$ cat src/rtl/msk_scan_seq.sv
// Control sequencer for a masked scan-register state bank.
// MSK_SCAN_SEQ_FLUSH_EN adds a zero-flush pass after each result handshake.
module msk_scan_seq #(
  parameter int NROUNDS   = 10,
  parameter int SHIFT_LEN = 4,
  parameter int RW = (NROUNDS > 1) ? $clog2(NROUNDS) : 1,
  parameter int SW = (SHIFT_LEN > 1) ? $clog2(SHIFT_LEN) : 1
) (
  input  logic          clk,
  input  logic          rst_n,
  input  logic          in_valid,
  output logic          in_ready,
  input  logic          rnd_valid,
  output logic          rnd_ready,
  output logic          reg_en,
  output logic          reg_scan_en,
  output logic          flush_zero,
  output logic [RW-1:0] round_idx,
  output logic [SW-1:0] shift_idx,
  output logic          last_round,
  output logic          out_valid,
  input  logic          out_ready,
  output logic          busy
);

  typedef enum logic [1:0] {
    S_IDLE,
    S_SHIFT,
    S_DONE,
    S_FLUSH
  } state_t;

  state_t        state, state_n;
  logic [RW-1:0] round_n;
  logic [SW-1:0] shift_n;
  logic          sh_last;
  logic          rd_last;

  assign sh_last = (shift_idx == SW'(SHIFT_LEN - 1));
  assign rd_last = (round_idx == RW'(NROUNDS - 1));

  always_ff @(posedge clk or negedge rst_n) begin
    if (!rst_n) begin
      state     <= S_IDLE;
      round_idx <= '0;
      shift_idx <= '0;
    end else begin
      state     <= state_n;
      round_idx <= round_n;
      shift_idx <= shift_n;
    end
  end

  always_comb begin
    state_n     = state;
    round_n     = round_idx;
    shift_n     = shift_idx;
    in_ready    = 1'b0;
    rnd_ready   = 1'b0;
    reg_en      = 1'b0;
    reg_scan_en = 1'b0;
    flush_zero  = 1'b0;
    last_round  = 1'b0;
    out_valid   = 1'b0;
    busy        = (state != S_IDLE);
    case (state)
      S_IDLE: begin
        in_ready = 1'b1;
        reg_en   = in_valid;
        if (in_valid) begin
          state_n = S_SHIFT;
          round_n = '0;
          shift_n = '0;
        end
      end
      S_SHIFT: begin
        reg_scan_en = 1'b1;
        rnd_ready   = 1'b1;
        reg_en      = rnd_valid;
        last_round  = rd_last;
        // Bank and counters freeze whenever no fresh mask is available.
        if (rnd_valid) begin
          if (sh_last) begin
            shift_n = '0;
            if (rd_last) begin
              round_n = '0;
              state_n = S_DONE;
            end else begin
              round_n = round_idx + 1'b1;
            end
          end else begin
            shift_n = shift_idx + 1'b1;
          end
        end
      end
      S_DONE: begin
        out_valid = 1'b1;
        if (out_ready) begin
`ifdef MSK_SCAN_SEQ_FLUSH_EN
          state_n = S_FLUSH;
          shift_n = '0;
`else
          state_n = S_IDLE;
`endif
        end
      end
`ifdef MSK_SCAN_SEQ_FLUSH_EN
      S_FLUSH: begin
        reg_en      = 1'b1;
        reg_scan_en = 1'b1;
        flush_zero  = 1'b1;
        if (sh_last) begin
          shift_n = '0;
          state_n = S_IDLE;
        end else begin
          shift_n = shift_idx + 1'b1;
        end
      end
`endif
      default: state_n = S_IDLE;
    endcase
  end

endmodule

$ cat config.mk
export PLATFORM = ihp-sg13g2
export DESIGN_NAME = msk_scan_seq
export DESIGN_NICKNAME = d
export VERILOG_FILES = /design/src/rtl/msk_scan_seq.sv
export SDC_FILE = /design/constraint.sdc
export NUM_CORES = 1
export LEC_CHECK = 0
export BUFFER_PORTS_ARGS = -buffer_cell sg13g2_buf_1
export CORE_AREA = 24 24 87 90
export CTS_BUF_LIST = sg13g2_buf_4 sg13g2_buf_8
export CTS_CLUSTER_DIAMETER = 200
export DETAILED_ROUTE_END_ITERATION = 16
export DIE_AREA = 0 0 111 114
export GPL_TIMING_DRIVEN = 0
export MAX_ROUTING_LAYER = Metal4
export PLACE_DENSITY = 0.38
export SLEW_MARGIN = 20
export SYNTH_ARGS = -nofsm -noshare
export SYNTH_HDL_FRONTEND = slang
export SYNTH_SLANG_ARGS = --single-unit
$ cat constraint.sdc
create_clock -name clk -period 2.3 [get_ports clk]
set_clock_uncertainty 0.1 [all_clocks]
set_input_delay 0.46 -clock clk [delete_from_list [all_inputs] [get_ports clk]]
set_output_delay 0.46 -clock clk [all_outputs]
set_load 0.005 [all_outputs]
$ cat ihp-sg13g2_excerpts/config.mk
# Excerpt of ihp-sg13g2/config.mk
# A value set with ?= is a default, which the design's own settings replace.
export DONT_USE_CELLS += \
sg13g2_lgcp_1 \
sg13g2_sighold \
sg13g2_slgcp_1 \
sg13g2_dfrbp_2
export IO_PLACER_V ?= Metal2
export IO_PLACER_H ?= Metal3
export CORE_MARGIN ?= 17.5
export PLACE_DENSITY ?= 0.65
export MIN_ROUTING_LAYER    ?= Metal2
export MAX_ROUTING_LAYER    ?= Metal5
$ cat ihp-sg13g2_excerpts/tech.lef
# Excerpt of ihp-sg13g2/lef/sg13g2_tech.lef
LAYER Metal1
  TYPE ROUTING ;
  DIRECTION HORIZONTAL ;
  PITCH 0.42 ;
  WIDTH 0.16 ;
END Metal1
LAYER Metal2
  TYPE ROUTING ;
  DIRECTION VERTICAL ;
  PITCH 0.48 ;
  WIDTH 0.20 ;
END Metal2
LAYER Metal3
  TYPE ROUTING ;
  DIRECTION HORIZONTAL ;
  PITCH 0.42 ;
  WIDTH 0.20 ;
END Metal3
LAYER Metal4
  TYPE ROUTING ;
  DIRECTION VERTICAL ;
  PITCH 0.48 ;
  WIDTH 0.20 ;
END Metal4
LAYER Metal5
  TYPE ROUTING ;
  DIRECTION HORIZONTAL ;
  PITCH 0.42 ;
  WIDTH 0.20 ;
END Metal5
# Excerpt of ihp-sg13g2/lef/sg13g2_stdcell.lef
SITE CoreSite
  CLASS CORE ;
  SIZE 0.48 BY 3.78 ;
END CoreSite
$ cat ihp-sg13g2_excerpts/setRC.tcl
# Excerpt of ihp-sg13g2/setRC.tcl
# kohm/um and pF/um, for estimates until the routed wires are extracted.
set_layer_rc -layer Metal2 -resistance 2.53519E-03 -capacitance 1.69121E-04
set_layer_rc -layer Metal3 -resistance 1.54329E-03 -capacitance 1.82832E-04
set_layer_rc -layer Metal4 -resistance 6.31424E-04 -capacitance 1.66454E-04
set_layer_rc -layer Metal5 -resistance 6.84051E-04 -capacitance 8.57431E-05
set_wire_rc -signal -resistance 2.07259E-03 -capacitance 1.73072E-04
set_wire_rc -clock -resistance 2.48603E-03 -capacitance 1.44812E-04
$ cat ihp-sg13g2_excerpts/cells.lib
/* Excerpt of the cell library that the flow read, with its values unchanged. It holds, for a
   selection of cell families, the type with the most total area after synthesis (run 1). It also
   covers part of the worst setup path after synthesis (run 1). Some of that path's arcs have their
   delay table, with only the index points near the path's slews and loads. Everything else is left
   out. */
/* ihp-sg13g2/lib/sg13g2_stdcell_typ_1p20V_25C.lib */
library (sg13g2_stdcell_typ_1p20V_25C) {
  delay_model : table_lookup;
  capacitive_load_unit (1,pf);
  leakage_power_unit : "1pW";
  time_unit : "1ns";
  voltage_unit : "1V";
  input_threshold_pct_fall : 50;
  input_threshold_pct_rise : 50;
  nom_temperature : 25;
  nom_voltage : 1.2;
  output_threshold_pct_fall : 50;
  output_threshold_pct_rise : 50;
  slew_lower_threshold_pct_fall : 20;
  slew_lower_threshold_pct_rise : 20;
  slew_upper_threshold_pct_fall : 80;
  slew_upper_threshold_pct_rise : 80;
  operating_conditions (sg13g2_stdcell_typ_1p20V_25C) {
    process : 1;
    temperature : 25;
    voltage : 1.2;
  }
  lu_table_template (TIMING_DELAY_7x7ds1) {
    variable_1 : input_net_transition;
    variable_2 : total_output_net_capacitance;
  }
  cell (sg13g2_a21oi_1) {
    area : 9.072;
    cell_leakage_power : 114.477;
    pin (Y) {
      direction : "output";
      function : "!((A1*A2)+B1)";
      timing () {
        related_pin : "A2";
        timing_sense : negative_unate;
        timing_type : combinational;
        cell_rise (TIMING_DELAY_7x7ds1) {
          index_1 ("0.0186, 0.0966, 0.174, 0.3294");
          index_2 ("0.001, 0.0234, 0.039");
          values ( \
            "0.0549455, 0.186451, 0.276798", \
            "0.0831245, 0.219637, 0.310125", \
            "0.100136, 0.247476, 0.338835", \
            "0.12236, 0.296557, 0.393826" \
          );
        }
      }
    }
    pin (A1) {
      direction : "input";
      capacitance : 0.00301392;
      rise_capacitance : 0.00298592;
      fall_capacitance : 0.00304192;
    }
    pin (A2) {
      direction : "input";
      capacitance : 0.00304949;
      rise_capacitance : 0.00309582;
      fall_capacitance : 0.00300316;
    }
    pin (B1) {
      direction : "input";
      capacitance : 0.00287829;
      rise_capacitance : 0.0029488;
      fall_capacitance : 0.00280779;
    }
  }
  cell (sg13g2_dfrbpq_1) {
    area : 48.9888;
    cell_leakage_power : 510.516;
    pin (Q) {
      direction : "output";
      function : "IQ";
    }
    pin (CLK) {
      direction : "input";
      capacitance : 0.00276968;
      rise_capacitance : 0.00296935;
      fall_capacitance : 0.00253673;
    }
    pin (D) {
      direction : "input";
      capacitance : 0.00141962;
      rise_capacitance : 0.00140953;
      fall_capacitance : 0.00142972;
    }
    pin (RESET_B) {
      direction : "input";
      capacitance : 0.00508666;
      rise_capacitance : 0.00509659;
      fall_capacitance : 0.00507838;
    }
    ff (IQ,IQN) {
      clear : "RESET_B'";
      clocked_on : "CLK";
      next_state : "D";
    }
  }
  cell (sg13g2_inv_1) {
    area : 5.4432;
    cell_leakage_power : 63.0032;
    pin (Y) {
      direction : "output";
      function : "!(A)";
    }
    pin (A) {
      direction : "input";
      capacitance : 0.00286745;
      rise_capacitance : 0.0029192;
      fall_capacitance : 0.00281571;
    }
  }
  cell (sg13g2_nand2b_1) {
    area : 9.072;
    cell_leakage_power : 128.618;
    pin (Y) {
      direction : "output";
      function : "!(!A_N*B)";
      timing () {
        related_pin : "B";
        timing_sense : negative_unate;
        timing_type : combinational;
        cell_fall (TIMING_DELAY_7x7ds1) {
          index_1 ("0.0186, 0.0966");
          index_2 ("0.001, 0.0234");
          values ( \
            "0.0378554, 0.132506", \
            "0.0611691, 0.167966" \
          );
        }
      }
    }
    pin (A_N) {
      direction : "input";
      capacitance : 0.00224218;
      rise_capacitance : 0.0022721;
      fall_capacitance : 0.00221226;
    }
    pin (B) {
      direction : "input";
      capacitance : 0.00302537;
      rise_capacitance : 0.00314371;
      fall_capacitance : 0.00290704;
    }
  }
  cell (sg13g2_o21ai_1) {
    area : 9.072;
    cell_leakage_power : 126.64;
    pin (Y) {
      direction : "output";
      function : "!((A1+A2)*B1)";
    }
    pin (A1) {
      direction : "input";
      capacitance : 0.00337155;
      rise_capacitance : 0.00346418;
      fall_capacitance : 0.00327892;
    }
    pin (A2) {
      direction : "input";
      capacitance : 0.0033406;
      rise_capacitance : 0.00352754;
      fall_capacitance : 0.00315366;
    }
    pin (B1) {
      direction : "input";
      capacitance : 0.00320963;
      rise_capacitance : 0.00329962;
      fall_capacitance : 0.00311964;
    }
  }
}
# == Word level (Yosys, flattened, before mapping) ==
# Cells that the tools add are included.
# word_totals
regBits,8
inputBits,5
elab_cells,40
# classes
addsub,2
n_eq_ne,9
muxes,20
n_reduce_logical,6
# op_table
operator,n
2-bit 2-to-1 mux,8
4-bit 2-to-1 mux,4
"2-bit != test, second input constant",5
4-bit case mux with 2 select lines,1
2-bit case mux with 3 select lines,1
5-bit AND reduction,1
"4-bit by 1-bit adder with 4-bit output, second input constant",1
"2-bit equality test, second input constant",2
"4-bit equality test, second input constant",1
1-bit 2-to-1 mux,4
2-bit case mux with 2 select lines,1
4-bit AND reduction,1
2-bit nonzero test,2
3-bit AND reduction,1
"2-bit by 1-bit adder with 2-bit output, second input constant",1
"2-bit by 1-bit equality test with 1-bit output, second input constant",1
2-bit logical NOT,1
1-bit case mux with 2 select lines,1

# == Longest topological paths before layout ==
# Gate-level depths: netlist (run 1).
# depth
word_depth,5
mapped_depth,4
mapped_depth_nobuf,4

# == Worst setup path before layout (run 1) ==
# OpenSTA, ideal clock, no wires.
# synth_path
kind,in2out
startpoint,input in_valid
endpoint,output reg_en
arrival_ps,688
t_required_ps,1740
setup_slack_ps,1052
stages,2
n_path_buf,0
cell_sequence,nand2b_1 a21oi_1
# synth_between
elab_chain_cells,1
# synth_rtl
element,line_no,rtl
start: declaration,11,"input logic in_valid,"
1-bit case mux with 2 select lines,66,case (state)
end: declaration,15,"output logic reg_en,"
# Every way passes these cells.

# == Worst setup path in the final report (run 1) ==
# layout_path
startpoint,register state[0]
endpoint,output rnd_ready
# layout_between
elab_chain_cells,2
# layout_rtl
element,line_no,rtl
start: declaration,33,"state_t state, state_n;"
start signal: assignment,48,state <= state_n;
2-bit by 1-bit equality test with 1-bit output,66,
1-bit 2-to-1 mux,66,
end: declaration,14,"output logic rnd_ready,"
# Every way passes these cells.

# == Cells and area after synthesis (run 1), for the excerpt's cell types ==
# synth_cell_usage
lib_cell,n,total_area_um2
dfrbpq_1,8,391.9
o21ai_1,8,72.6
nand2b_1,6,54.4
a21oi_1,4,36.3
inv_1,4,21.8
other types (12),27,237.7
all cells,57,814.7

# == Worst setup path after synthesis (run 1), arc by arc ==
# OpenSTA, ideal clock, no wires.
# synth_path_start
kind,in2out
port_arrival_ns,0.4600
# synth_arcs
lib_cell,arc,edges,input_slew_ns,output_load_pF,cell_delay_ns
nand2b_1,B->Y,rise->fall,0.0000,0.0146,0.0882
a21oi_1,A2->Y,fall->rise,0.0969,0.0104,0.1403
# synth_capture
arrival_ns,0.6885
t_required_ns,1.7400
setup_slack_ns,1.0515

==> results.txt, run 1 <==
----------------------------------------------------
[Placement]
  Placer Congestion ... 0.641
  Number of port buffers ... 17
  HPWL after detailed placement ... 1570 um
  Cell area after placement ... 945 um^2

[Cells and area]
  Fraction of layout instances using a drive strength above 1 ... 5.13%
  Final layout net count ... 85
  Multi-input combinational cell area ... 379 um^2
  Most frequent standard cell in the layout excluding fill and tap cells ... buf_1
  Layout filler cell count ... 282
  Relative area change from synthesis to final layout ... 21.4%
  FF/Latch Area ... 392 um^2
  Final Cell Area ... 989 um^2
  Antenna cell count ... 0
  Most frequent cells in the layout ... buf_1 (20), o21ai_1 (8), dfrbpq_1 (8)

[CTS]
  CTS root buffer ... buf_4
  Clock transition at the registers of the reported paths ... 0.04 ns
  Clk Latency, worst-skew pair ... 0.16 ns
  TritonCTS clock tree ... built
  Longest Clk Path Bufs ... 2
  Buffers inserted during post-CTS setup optimization ... 0
  Hold Buf Count CTS ... 0
  CTS sink count ... 8
  CTS buffer count ... 3
  CTS HTree Levels ... 1
  Number of resized instances in the post-cts repair step ... 0

[Global routing]
  First-pass GRT wire length ... 3080 um
  GRT Overall Usage ... 3.26%
  Largest net degree at the start of global routing ... 9
  Global route overflow ... 0
  Number of global-route vias before repair ... 475
  Number of antenna violations at the first check in global routing ... 0

[STA]
  Count of endpoints failing setup in the final report ... 0
  Worst rel slew slack ... 90.9%
  Unrepaired setup endpoints after global routing ... false
  Pins over their fanout limit ... 0
  Max-slew violation count ... 0
  Worst-Margin Slew ... 0.229 ns
  Setup total negative slack ... 0 ns
  Number of hold-slack violations in the final timing report ... 0
  Top achievable clock speed ... 679 MHz
  Worst slack on hold paths ... 0.218 ns
  Minimum period implied by the final worst setup slack ... 1.47 ns
  Post-route fraction of the period consumed by the critical path ... 64.0%

[Yosys]
  Post-synthesis sequential element count ... 8
  Distinct cell type count of the synthesized netlist ... 17
  Mapped Area ... 815 um^2
  Sequential area share after synthesis ... 48.1%
  Total of warnings raised by yosys ... 1
  Net count after synthesis ... 62
  Synthesized instance count ... 57
  Syn Area/Cell ... 14.3 um^2

[Setup path]
  Cell repeated most along the worst path ... buf_1
  Kind of capture point of the worst setup path ... output pin
  Delay-heaviest family, CP ... buffers and inverters
  Critical path required time ... 1.74 ns
  Kind of launch point of the worst setup path ... register
  Number of buffer and inverter stages on the critical path ... 3
  Arrival time of the worst setup path ... 0.91 ns
  Crit path kind ... register to output pin
  Worst-path maximum fanout ... 7
  Max incr delay on CP ... 0.24 ns
  CP Cell Sequence ... nand2b_1 -> inv_1 -> buf_1 -> buf_1
  Worst path slowest cell ... dfrbpq_1

[Route]
  Routed wire length on Metal3 ... 810 um
  Post-Route WL ... 1960 um
  Wire per inst ... 25.1 um
  Vias after detailed routing ... 427
  Number of violations reported at the end of detailed-routing iteration 0 ... 27
  Residual DRC count ... 0
  Number of antenna-violating nets in the routed design ... 0
  TritonRoute pass-1 iters ... 4
  Total routed wire length on the Metal2 layer ... 1120 um
  Vias/cell ... 5.47
  Total Metal4 wirelength after detailed routing ... 31 um

[Die]
  # IOs ... 19
  Standard cell core area ... 3800 um^2
  # rows ... 16
  Die Outline Area ... 12,700 um^2
  Initial cell density of the core ... 21.4%
  Die extent in x ... 111 um
  Vertical die dimension ... 114 um
  Number of tap instances ... 0

[Run]
  Number of max-cap violations ... 0

[Pwr]
  Standby leakage power ... 176 nW
  Worst vdd rail ir drop ... 3060 uV
  Power density relative to cell area ... 576 nW/um^2

[Run status]
  Outcome ... completed

[Worst hold path]
  Worst min path class ... register to register

----------------------------------------------------
[stage by stage]
stage	power, W	utilization, %	worst slack [ns]	instances
final	0.000570	26.0	0.828	78
after global routing	0.000621	26.0	0.723	78
after CTS	0.000580	26.0	0.822	78
after detailed placement	0.000498	24.9	0.841	75
after global placement	0.000495	24.7	0.835	74
after floorplan	0.000408	-	1.05	57
[logic make-up after synthesis]
group	after synthesis	synth area share, %
DFF	8	48.1
and+or+nand+nor	28	29.8
other	1	0.891
buffers and inverters	6	4.45
AOI/OAI and AO/OA	14	16.7
[worst paths after layout]
check | slack [ns] | endpoint | startpoint | cells past startpoint
max | 0.83 | rnd_ready | state[0] | 4
min | 0.22 | shift_idx[1] | shift_idx[1] | 2
max reg2reg | 1.20 | state[1] | round_idx[0] | 5
min reg2reg | 0.22 | shift_idx[1] | shift_idx[1] | 2
max in group asynchronous | 1.52 | round_idx[0] | rst_n | 1
min in group asynchronous | 0.55 | shift_idx[1] | rst_n | 1
[layer usage]
metal	track usage, %	part of all wire (%)
Metal5	-	0
Metal4	0	1.6
Metal3	3.32	41
Metal2	6.44	57
[final cells by class]
class,instances,area share (%)
flip-flops and latches,8,39.6
multi-input cells,42,38.3
repair buffers,18,13.2
clock buffers,3,4.40
inverters,4,2.20
plain buffers,2,1.47
tie cells,1,0.734
[synthesized netlist by cell type]
cell type  instances  area, um^2
nand2_1            7        50.8
nand2b_1           6        54.4
a21oi_2            1        14.5
nand3_1            2        18.1
o21ai_1            8        72.6
dfrbpq_1           8         392
tielo              1        7.26
and2_1             1        9.07
nor2_1             3        21.8
nor3_1             2        18.1
a21o_1             1        12.7
a21oi_1            4        36.3
nor2b_1            2        18.1
nand4_1            4        43.5
buf_1              2        14.5
or2_1              1        9.07
inv_1              4        21.8
[registers in the layout, indices dropped and copies added, names as in the netlist]
name	cells
round_idx	4
shift_idx	2
state	2
[power breakdown]
group	switching, W	internal [W]
Combinational	0.000114	0.0000825
Sequential	0.0000355	0.000257
Clock	0.0000333	0.0000477
[worst reg2reg max path: stages, from the launching register on]
cell      delay, ns
dfrbpq_1       0.18
buf_1          0.14
nor2b_1        0.18
nand4_1        0.17
nor3_1         0.12
nand2b_1       0.09
No activity file was read; power rests on OpenSTA's default activity.
==> run 2: changes to the inputs <==
--- a/config.mk
+++ b/config.mk
@@ -13,7 +13,7 @@
 export DIE_AREA = 0 0 111 114
 export GPL_TIMING_DRIVEN = 0
 export MAX_ROUTING_LAYER = Metal4
-export PLACE_DENSITY = 0.38
+export PLACE_DENSITY = 0.39
 export SLEW_MARGIN = 20
 export SYNTH_ARGS = -nofsm -noshare
 export SYNTH_HDL_FRONTEND = slang
==> constraint.sdc (replaced) <==
create_clock -name clk -period 1.3 [get_ports clk]
set_clock_uncertainty 0.1 [all_clocks]
set_input_delay 0.26 -clock clk [delete_from_list [all_inputs] [get_ports clk]]
set_output_delay 0.26 -clock clk [all_outputs]
set_load 0.005 [all_outputs]
==> run 2 against run 1 <==
  * Combinational power increased by 91%
  * Sequential share of layout area decreased by 1.2 points
  * Die area unchanged
  * Global-route usage about the same
  * First-iteration DRC count decreased by 11%
  * Sequential power increased by 77%
  * Hold slack got worse by 0.028 ns
  * Worst setup slack got worse by 0.75 ns
  * Register-to-register slack got worse by 0.97 ns
  * Critical path type unchanged
  * Largest power group unchanged
==> results.txt, run 2 (synthesis gave the netlist of run 1 again) <==
----------------------------------------------------
[CTS]
  Clk Latency, worst-skew pair ... 0.16 ns
  Clock transition at the registers of the reported paths ... 0.04 ns
  CTS sink count ... 8
  TritonCTS clock tree ... built
  CTS root buffer ... buf_4
  Longest Clk Path Bufs ... 2
  CTS buffer count ... 3
  CTS HTree Levels ... 1

[Worst hold path]
  Worst min path class ... input pin to register
  Endpoint of the worst hold path ... state[1]
  Startpoint of the most critical hold path ... out_ready
  Hold path cells ... 3

[Pwr]
  Switching Fraction ... 32.0%
  Fraction of power consumed by sequential logic ... 50.1%
  Relative contribution of combinational cells to total power ... 36.2%
  Power density relative to cell area ... 1010 nW/um^2
  Standby leakage power ... 172 nW
  Clock power share ... 13.7%
  Internal power ... 0.000702 W
  Worst vdd rail ir drop ... 5060 uV
  Switching power ... 0.000331 W

[Cells and area]
  Most frequent cells in the layout ... buf_1 (22), o21ai_1 (8), dfrbpq_1 (8)
  Relative area change from synthesis to final layout ... 25.2%
  Layout filler cell count ... 289
  Register containing the most flip-flops in the final layout ... round_idx
  Fraction of layout instances using a drive strength above 1 ... 10.0%
  Antenna cell count ... 0
  Most frequent standard cell in the layout excluding fill and tap cells ... buf_1
  Final layout net count ... 87
  Core utilization of the finished layout ... 26.8%
  Max reg flops ... 4
  Largest registers ... round_idx (4), shift_idx (2), state (2)

[Run status]
  Outcome ... completed

[Die]
  Vertical die dimension ... 114 um
  # IOs ... 19
  Number of tap instances ... 0
  # rows ... 16
  Die extent in x ... 111 um
  Standard cell core area ... 3800 um^2
  Die Outline Area ... 12,700 um^2
  Initial cell density of the core ... 21.4%

[Setup path]
  Kind of capture point of the worst setup path ... output pin
  Worst r2r dst ... state[0]
  R2R depth ... 5
  Arrival time of the worst setup path ... 0.86 ns
  Max incr delay on CP ... 0.23 ns
  Crit path kind ... register to output pin
  Worst path slowest cell ... dfrbpq_1
  Worst-path maximum fanout ... 7
  Kind of launch point of the worst setup path ... register
  Critical path required time ... 0.94 ns
  Beginning of the worst register-to-register path ... round_idx[0]
  CP Cell Sequence ... nand2b_2 -> nor2_1 -> and2_1 -> buf_1
  Slack of the worst reg-to-reg path ... 0.23 ns

[STA]
  Number of hold-slack violations in the final timing report ... 0
  Worst rel slew slack ... 90.2%
  Minimum period implied by the final worst setup slack ... 1.22 ns
  Max-slew violation count ... 0
  Unrepaired setup endpoints after global routing ... false
  Post-route fraction of the period consumed by the critical path ... 93.6%
  Count of endpoints failing setup in the final report ... 0
  Pins over their fanout limit ... 0
  Top achievable clock speed ... 822 MHz
  Setup total negative slack ... 0 ns
  Worst slack on hold paths ... 0.190 ns
  Worst-Margin Slew ... 0.247 ns

[Global routing]
  Number of antenna violations at the first check in global routing ... 0
  Largest net degree at the start of global routing ... 9
  Number of global-route vias before repair ... 460
  GRT Overall Usage ... 3.22%
  Global route overflow ... 0
  First-pass GRT wire length ... 3020 um

[Placement]
  HPWL after detailed placement ... 1560 um
  Placer Congestion ... 0.617
  Number of port buffers ... 17

[Run]
  Number of max-cap violations ... 0

[Route]
  Vias after detailed routing ... 466
  Vias/cell ... 5.83
  TritonRoute pass-1 iters ... 4
  Post-Route WL ... 1960 um
  Total Metal4 wirelength after detailed routing ... 23 um
  Residual DRC count ... 0
  Number of violations reported at the end of detailed-routing iteration 0 ... 24
  Number of antenna-violating nets in the routed design ... 0
  Wire per inst ... 24.6 um
  Total routed wire length on the Metal2 layer ... 1060 um
  Highest routing layer actually used ... Metal4
  Routed wire length on Metal3 ... 877 um

----------------------------------------------------
run 2: cell types whose count changed in the layout (fill, tap and decap cells not counted):
cell,delta
nand2b_2,+2
inv_2,+1
inv_1,-1
nor2b_1,-1
nor2b_2,+1
nand2b_1,-2
buf_1,+2
run 2: how the worst max path moves through the flow:
stage / from / to / depth (start not counted)
2_1_floorplan: round_idx[0] / state[0] / 4
3_3_place_gp: rnd_valid / round_idx[1] / 5
3_5_place_dp: round_idx[0] / state[0] / 5
4_1_cts: state[1] / rnd_ready / 4
5_1_grt: state[1] / last_round / 4
6_report: state[1] / last_round / 4
run 2: layout make-up:
type	count	area [um^2]	area share, %
Tie cell	1	7.26	0.712
Sequential cell	8	392	38.4
Multi-Input combinational cell	42	394	38.6
Timing Repair Buffer	20	145	14.2
Buffer	2	14.5	1.42
Clock buffer	3	43.5	4.27
Inverter	4	23.6	2.31
run 2: layer usage:
layer   global-route usage [%]  vias to the layer above
Metal1                       -                      247
Metal2                    6.21                      211
Metal3                    3.38                        8
Metal4                       0                        0
Metal5                       -                        -
run 2: worst max-delay path: cells and delay by family (launching register included):
family,cells,cell delay (ns)
simple gates,3,0.38
flops,1,0.23
buf+inv,1,0.08
run 2: power groups by stage:
stage	Combinational [W]	Clock [W]	Sequential [W]
4_1_cts	0.000363	0.000147	0.000515
2_1_floorplan	0.000203	0	0.000519
6_report	0.000374	0.000141	0.000518
3_5_place_dp	0.000363	0	0.000519
3_3_place_gp	0.000341	0	0.000535
5_1_grt	0.000433	0.000158	0.000532
run 2: stage by stage:
stage          setup slack, ns  instances  total power [W]  instance area (um^2)
2_1_floorplan            0.365         57         0.000722                   815
4_1_cts                0.00340         78          0.00103                   989
6_report                0.0833         80          0.00103                  1020
3_3_place_gp             0.181         74         0.000876                   938
3_5_place_dp             0.184         75         0.000881                   945
5_1_grt               0.000150         80          0.00112                  1020
run 2: what timing repair did:
action                                  in CTS  in global routing
endpoints found under the setup margin       0                  3
hold buffers                                 0                  0
setup buffers                                0                  2
gates resized for setup                      0                  4
==> run 3: changes to the inputs <==
--- a/config.mk
+++ b/config.mk
@@ -13,7 +13,7 @@
 export DIE_AREA = 0 0 111 114
 export GPL_TIMING_DRIVEN = 0
 export MAX_ROUTING_LAYER = Metal4
-export PLACE_DENSITY = 0.39
+export PLACE_DENSITY = 0.38
 export SLEW_MARGIN = 20
 export SYNTH_ARGS = -nofsm -noshare
 export SYNTH_HDL_FRONTEND = slang
==> constraint.sdc (replaced) <==
create_clock -name clk -period 1.2 [get_ports clk]
set_clock_uncertainty 0.1 [all_clocks]
set_input_delay 0.24 -clock clk [delete_from_list [all_inputs] [get_ports clk]]
set_output_delay 0.24 -clock clk [all_outputs]
set_load 0.005 [all_outputs]
==> run 3 against run 2 <==
  * Global-route usage increased by 0.057 points
  * Total power grew 9.5%
  * Worst setup slack worse by 0.038 ns
  * Via count down 5.4%
  * Critical path depth down 1
  * First-iteration DRC count is 8.3% higher
  * Utilization barely moved
  * Hold slack lost 0.023 ns
  * Sequential power is 9.5% higher
  * Design area up 0.18%
  * Final cell count fell by 1.3%
==> results.txt, run 3 (synthesis gave the netlist of run 1 again) <==
----------------------------------------------------
[Worst hold path]
  Hold path cells ... 3
  Worst min path class ... input pin to register

[Global routing]
  First-pass GRT wire length ... 3090 um
  Metal2 demand-to-capacity share in global routing ... 6.48%
  GRT Overall Usage ... 3.27%
  Number of antenna violations at the first check in global routing ... 0
  Fraction of Metal3 tracks used by global routing ... 3.32%
  Number of global-route vias before repair ... 477
  Metal4 track demand over resource in global routing ... 0%
  Largest net degree at the start of global routing ... 9
  Global route hottest layer ... Metal2
  Global route overflow ... 0

[Cells and area]
  Final layout net count ... 86
  Most frequent cells in the layout ... buf_1 (20), o21ai_1 (8), nand2_1 (7)
  Antenna cell count ... 0
  Relative area change from synthesis to final layout ... 25.4%
  Largest registers ... round_idx (4), shift_idx (2), state (2)
  Register containing the most flip-flops in the final layout ... round_idx
  Fraction of layout instances using a drive strength above 1 ... 15.2%
  Most frequent standard cell in the layout excluding fill and tap cells ... buf_1
  Max reg flops ... 4
  Final Cell Area ... 1020 um^2

[Placement]
  Number of port buffers ... 17
  Placer Congestion ... 0.641
  Worst slack after detailed placement ... 0.0999 ns
  Cell area after placement ... 945 um^2
  HPWL after detailed placement ... 1570 um

[Setup path]
  Worst path slowest cell ... dfrbpq_2
  Delay-heaviest family, CP ... flip-flops
  R2R depth ... 4
  Number of buffer and inverter stages on the critical path ... 1
  Worst-path maximum fanout ... 7
  Crit path kind ... register to output pin
  Kind of launch point of the worst setup path ... register
  Instance count on the critical path ... 3
  Max incr delay on CP ... 0.21 ns
  Arrival time of the worst setup path ... 0.82 ns
  CP Cell Sequence ... nand2b_1 -> a21oi_1 -> buf_1
  Critical path required time ... 0.86 ns
  Kind of capture point of the worst setup path ... output pin

[CTS]
  Longest Clk Path Bufs ... 2
  CTS sink count ... 8
  CTS root buffer ... buf_4
  Clock transition at the registers of the reported paths ... 0.04 ns
  Clk Latency, worst-skew pair ... 0.16 ns
  CTS buffer count ... 3
  CTS HTree Levels ... 1
  TritonCTS clock tree ... built

[Die]
  Initial cell density of the core ... 21.4%
  # IOs ... 19
  Standard cell core area ... 3800 um^2
  Die extent in x ... 111 um
  # rows ... 16
  Die Outline Area ... 12,700 um^2
  Vertical die dimension ... 114 um
  Number of tap instances ... 0

[Route]
  Total Metal4 wirelength after detailed routing ... 29 um
  Vias/cell ... 5.58
  Routed wire length on Metal3 ... 821 um
  Wire per inst ... 25.2 um
  Total routed wire length on the Metal2 layer ... 1140 um
  Residual DRC count ... 0
  Vias after detailed routing ... 441
  Post-Route WL ... 1990 um
  TritonRoute pass-1 iters ... 2
  Number of antenna-violating nets in the routed design ... 0
  Number of violations reported at the end of detailed-routing iteration 0 ... 26

[Pwr]
  Standby leakage power ... 175 nW
  Power density relative to cell area ... 1110 nW/um^2
  Worst vdd rail ir drop ... 6240 uV

[STA]
  Pins over their fanout limit ... 0
  Minimum period implied by the final worst setup slack ... 1.16 ns
  Worst rel slew slack ... 90.8%
  Worst-Margin Slew ... 0.230 ns
  Post-route fraction of the period consumed by the critical path ... 96.3%
  Unrepaired setup endpoints after global routing ... true
  Final worst setup slack ... 0.0449 ns
  Top achievable clock speed ... 866 MHz
  Number of hold-slack violations in the final timing report ... 0
  Worst slack on hold paths ... 0.167 ns
  Max-slew violation count ... 0
  Count of endpoints failing setup in the final report ... 0

[Run status]
  Outcome ... completed

[Run]
  Number of max-cap violations ... 0

----------------------------------------------------
==> run 3: cell count changes in the layout (fill, tap and decap cells not counted) <==
cell	change
dfrbpq_1	-2
dfrbpq_2	+2
nor2_2	+1
buf_1	-2
buf_2	+1
nor2_1	-1
==> run 3: path summary, 6_finish.rpt <==
kind	slack, ns	start	end
max in group asynchronous	0.64	rst_n	round_idx[0]
hold reg to reg	0.19	state[1]	state[0]
hold / removal	0.17	out_ready	state[1]
setup / recovery	0.04	state[0]	reg_en
min in group asynchronous	0.33	rst_n	state[1]
setup reg to reg	0.16	shift_idx[0]	round_idx[1]
==> run 3: repair_timing <==
item	4_1_cts	5_1_grt
setup buffers	1	0
hold buffers	0	0
endpoints found under the setup margin	3	3
gates resized for setup	4	4
==> run 3: final cells by class <==
type / instances / area, um^2
tie: 1 / 7.26
sequential: 8 / 396
inverter: 4 / 23.6
buffer: 2 / 14.5
fill: 280 / 2780
timing repair buffer: 19 / 140
multi-input combinational: 42 / 397
clock buffer: 3 / 43.5
==> run 3: power breakdown <==
group	switching, W	internal, W
clock	0.0000642	0.0000915
sequential	0.0000713	0.000495
combinational	0.000229	0.000181
total	0.000365	0.000768
==> run 3: worst reg2reg max path: stages (launching register included) <==
cell and delay [ns]:
dfrbpq_1 0.24, nand4_1 0.19, a21oi_2 0.13, nand2_1 0.12
o21ai_1 0.12
==> run 3: layer usage <==
layer   vias up  share of wire (%)
Metal5        -                  0
Metal4        0                1.5
Metal3        5                 41
Metal2      194                 57
Metal1      242                  -
==> run 3: per-stage QoR <==
step	util (%)	total power, W	TNS, ns	std cells
floorplan	-	0.000782	0	57
global placement	24.7	0.000948	0	74
detailed placement	24.9	0.000955	0	75
CTS	26.4	0.00113	0	79
global route	26.9	0.00123	-0.0171	79
finish	26.9	0.00113	0	79
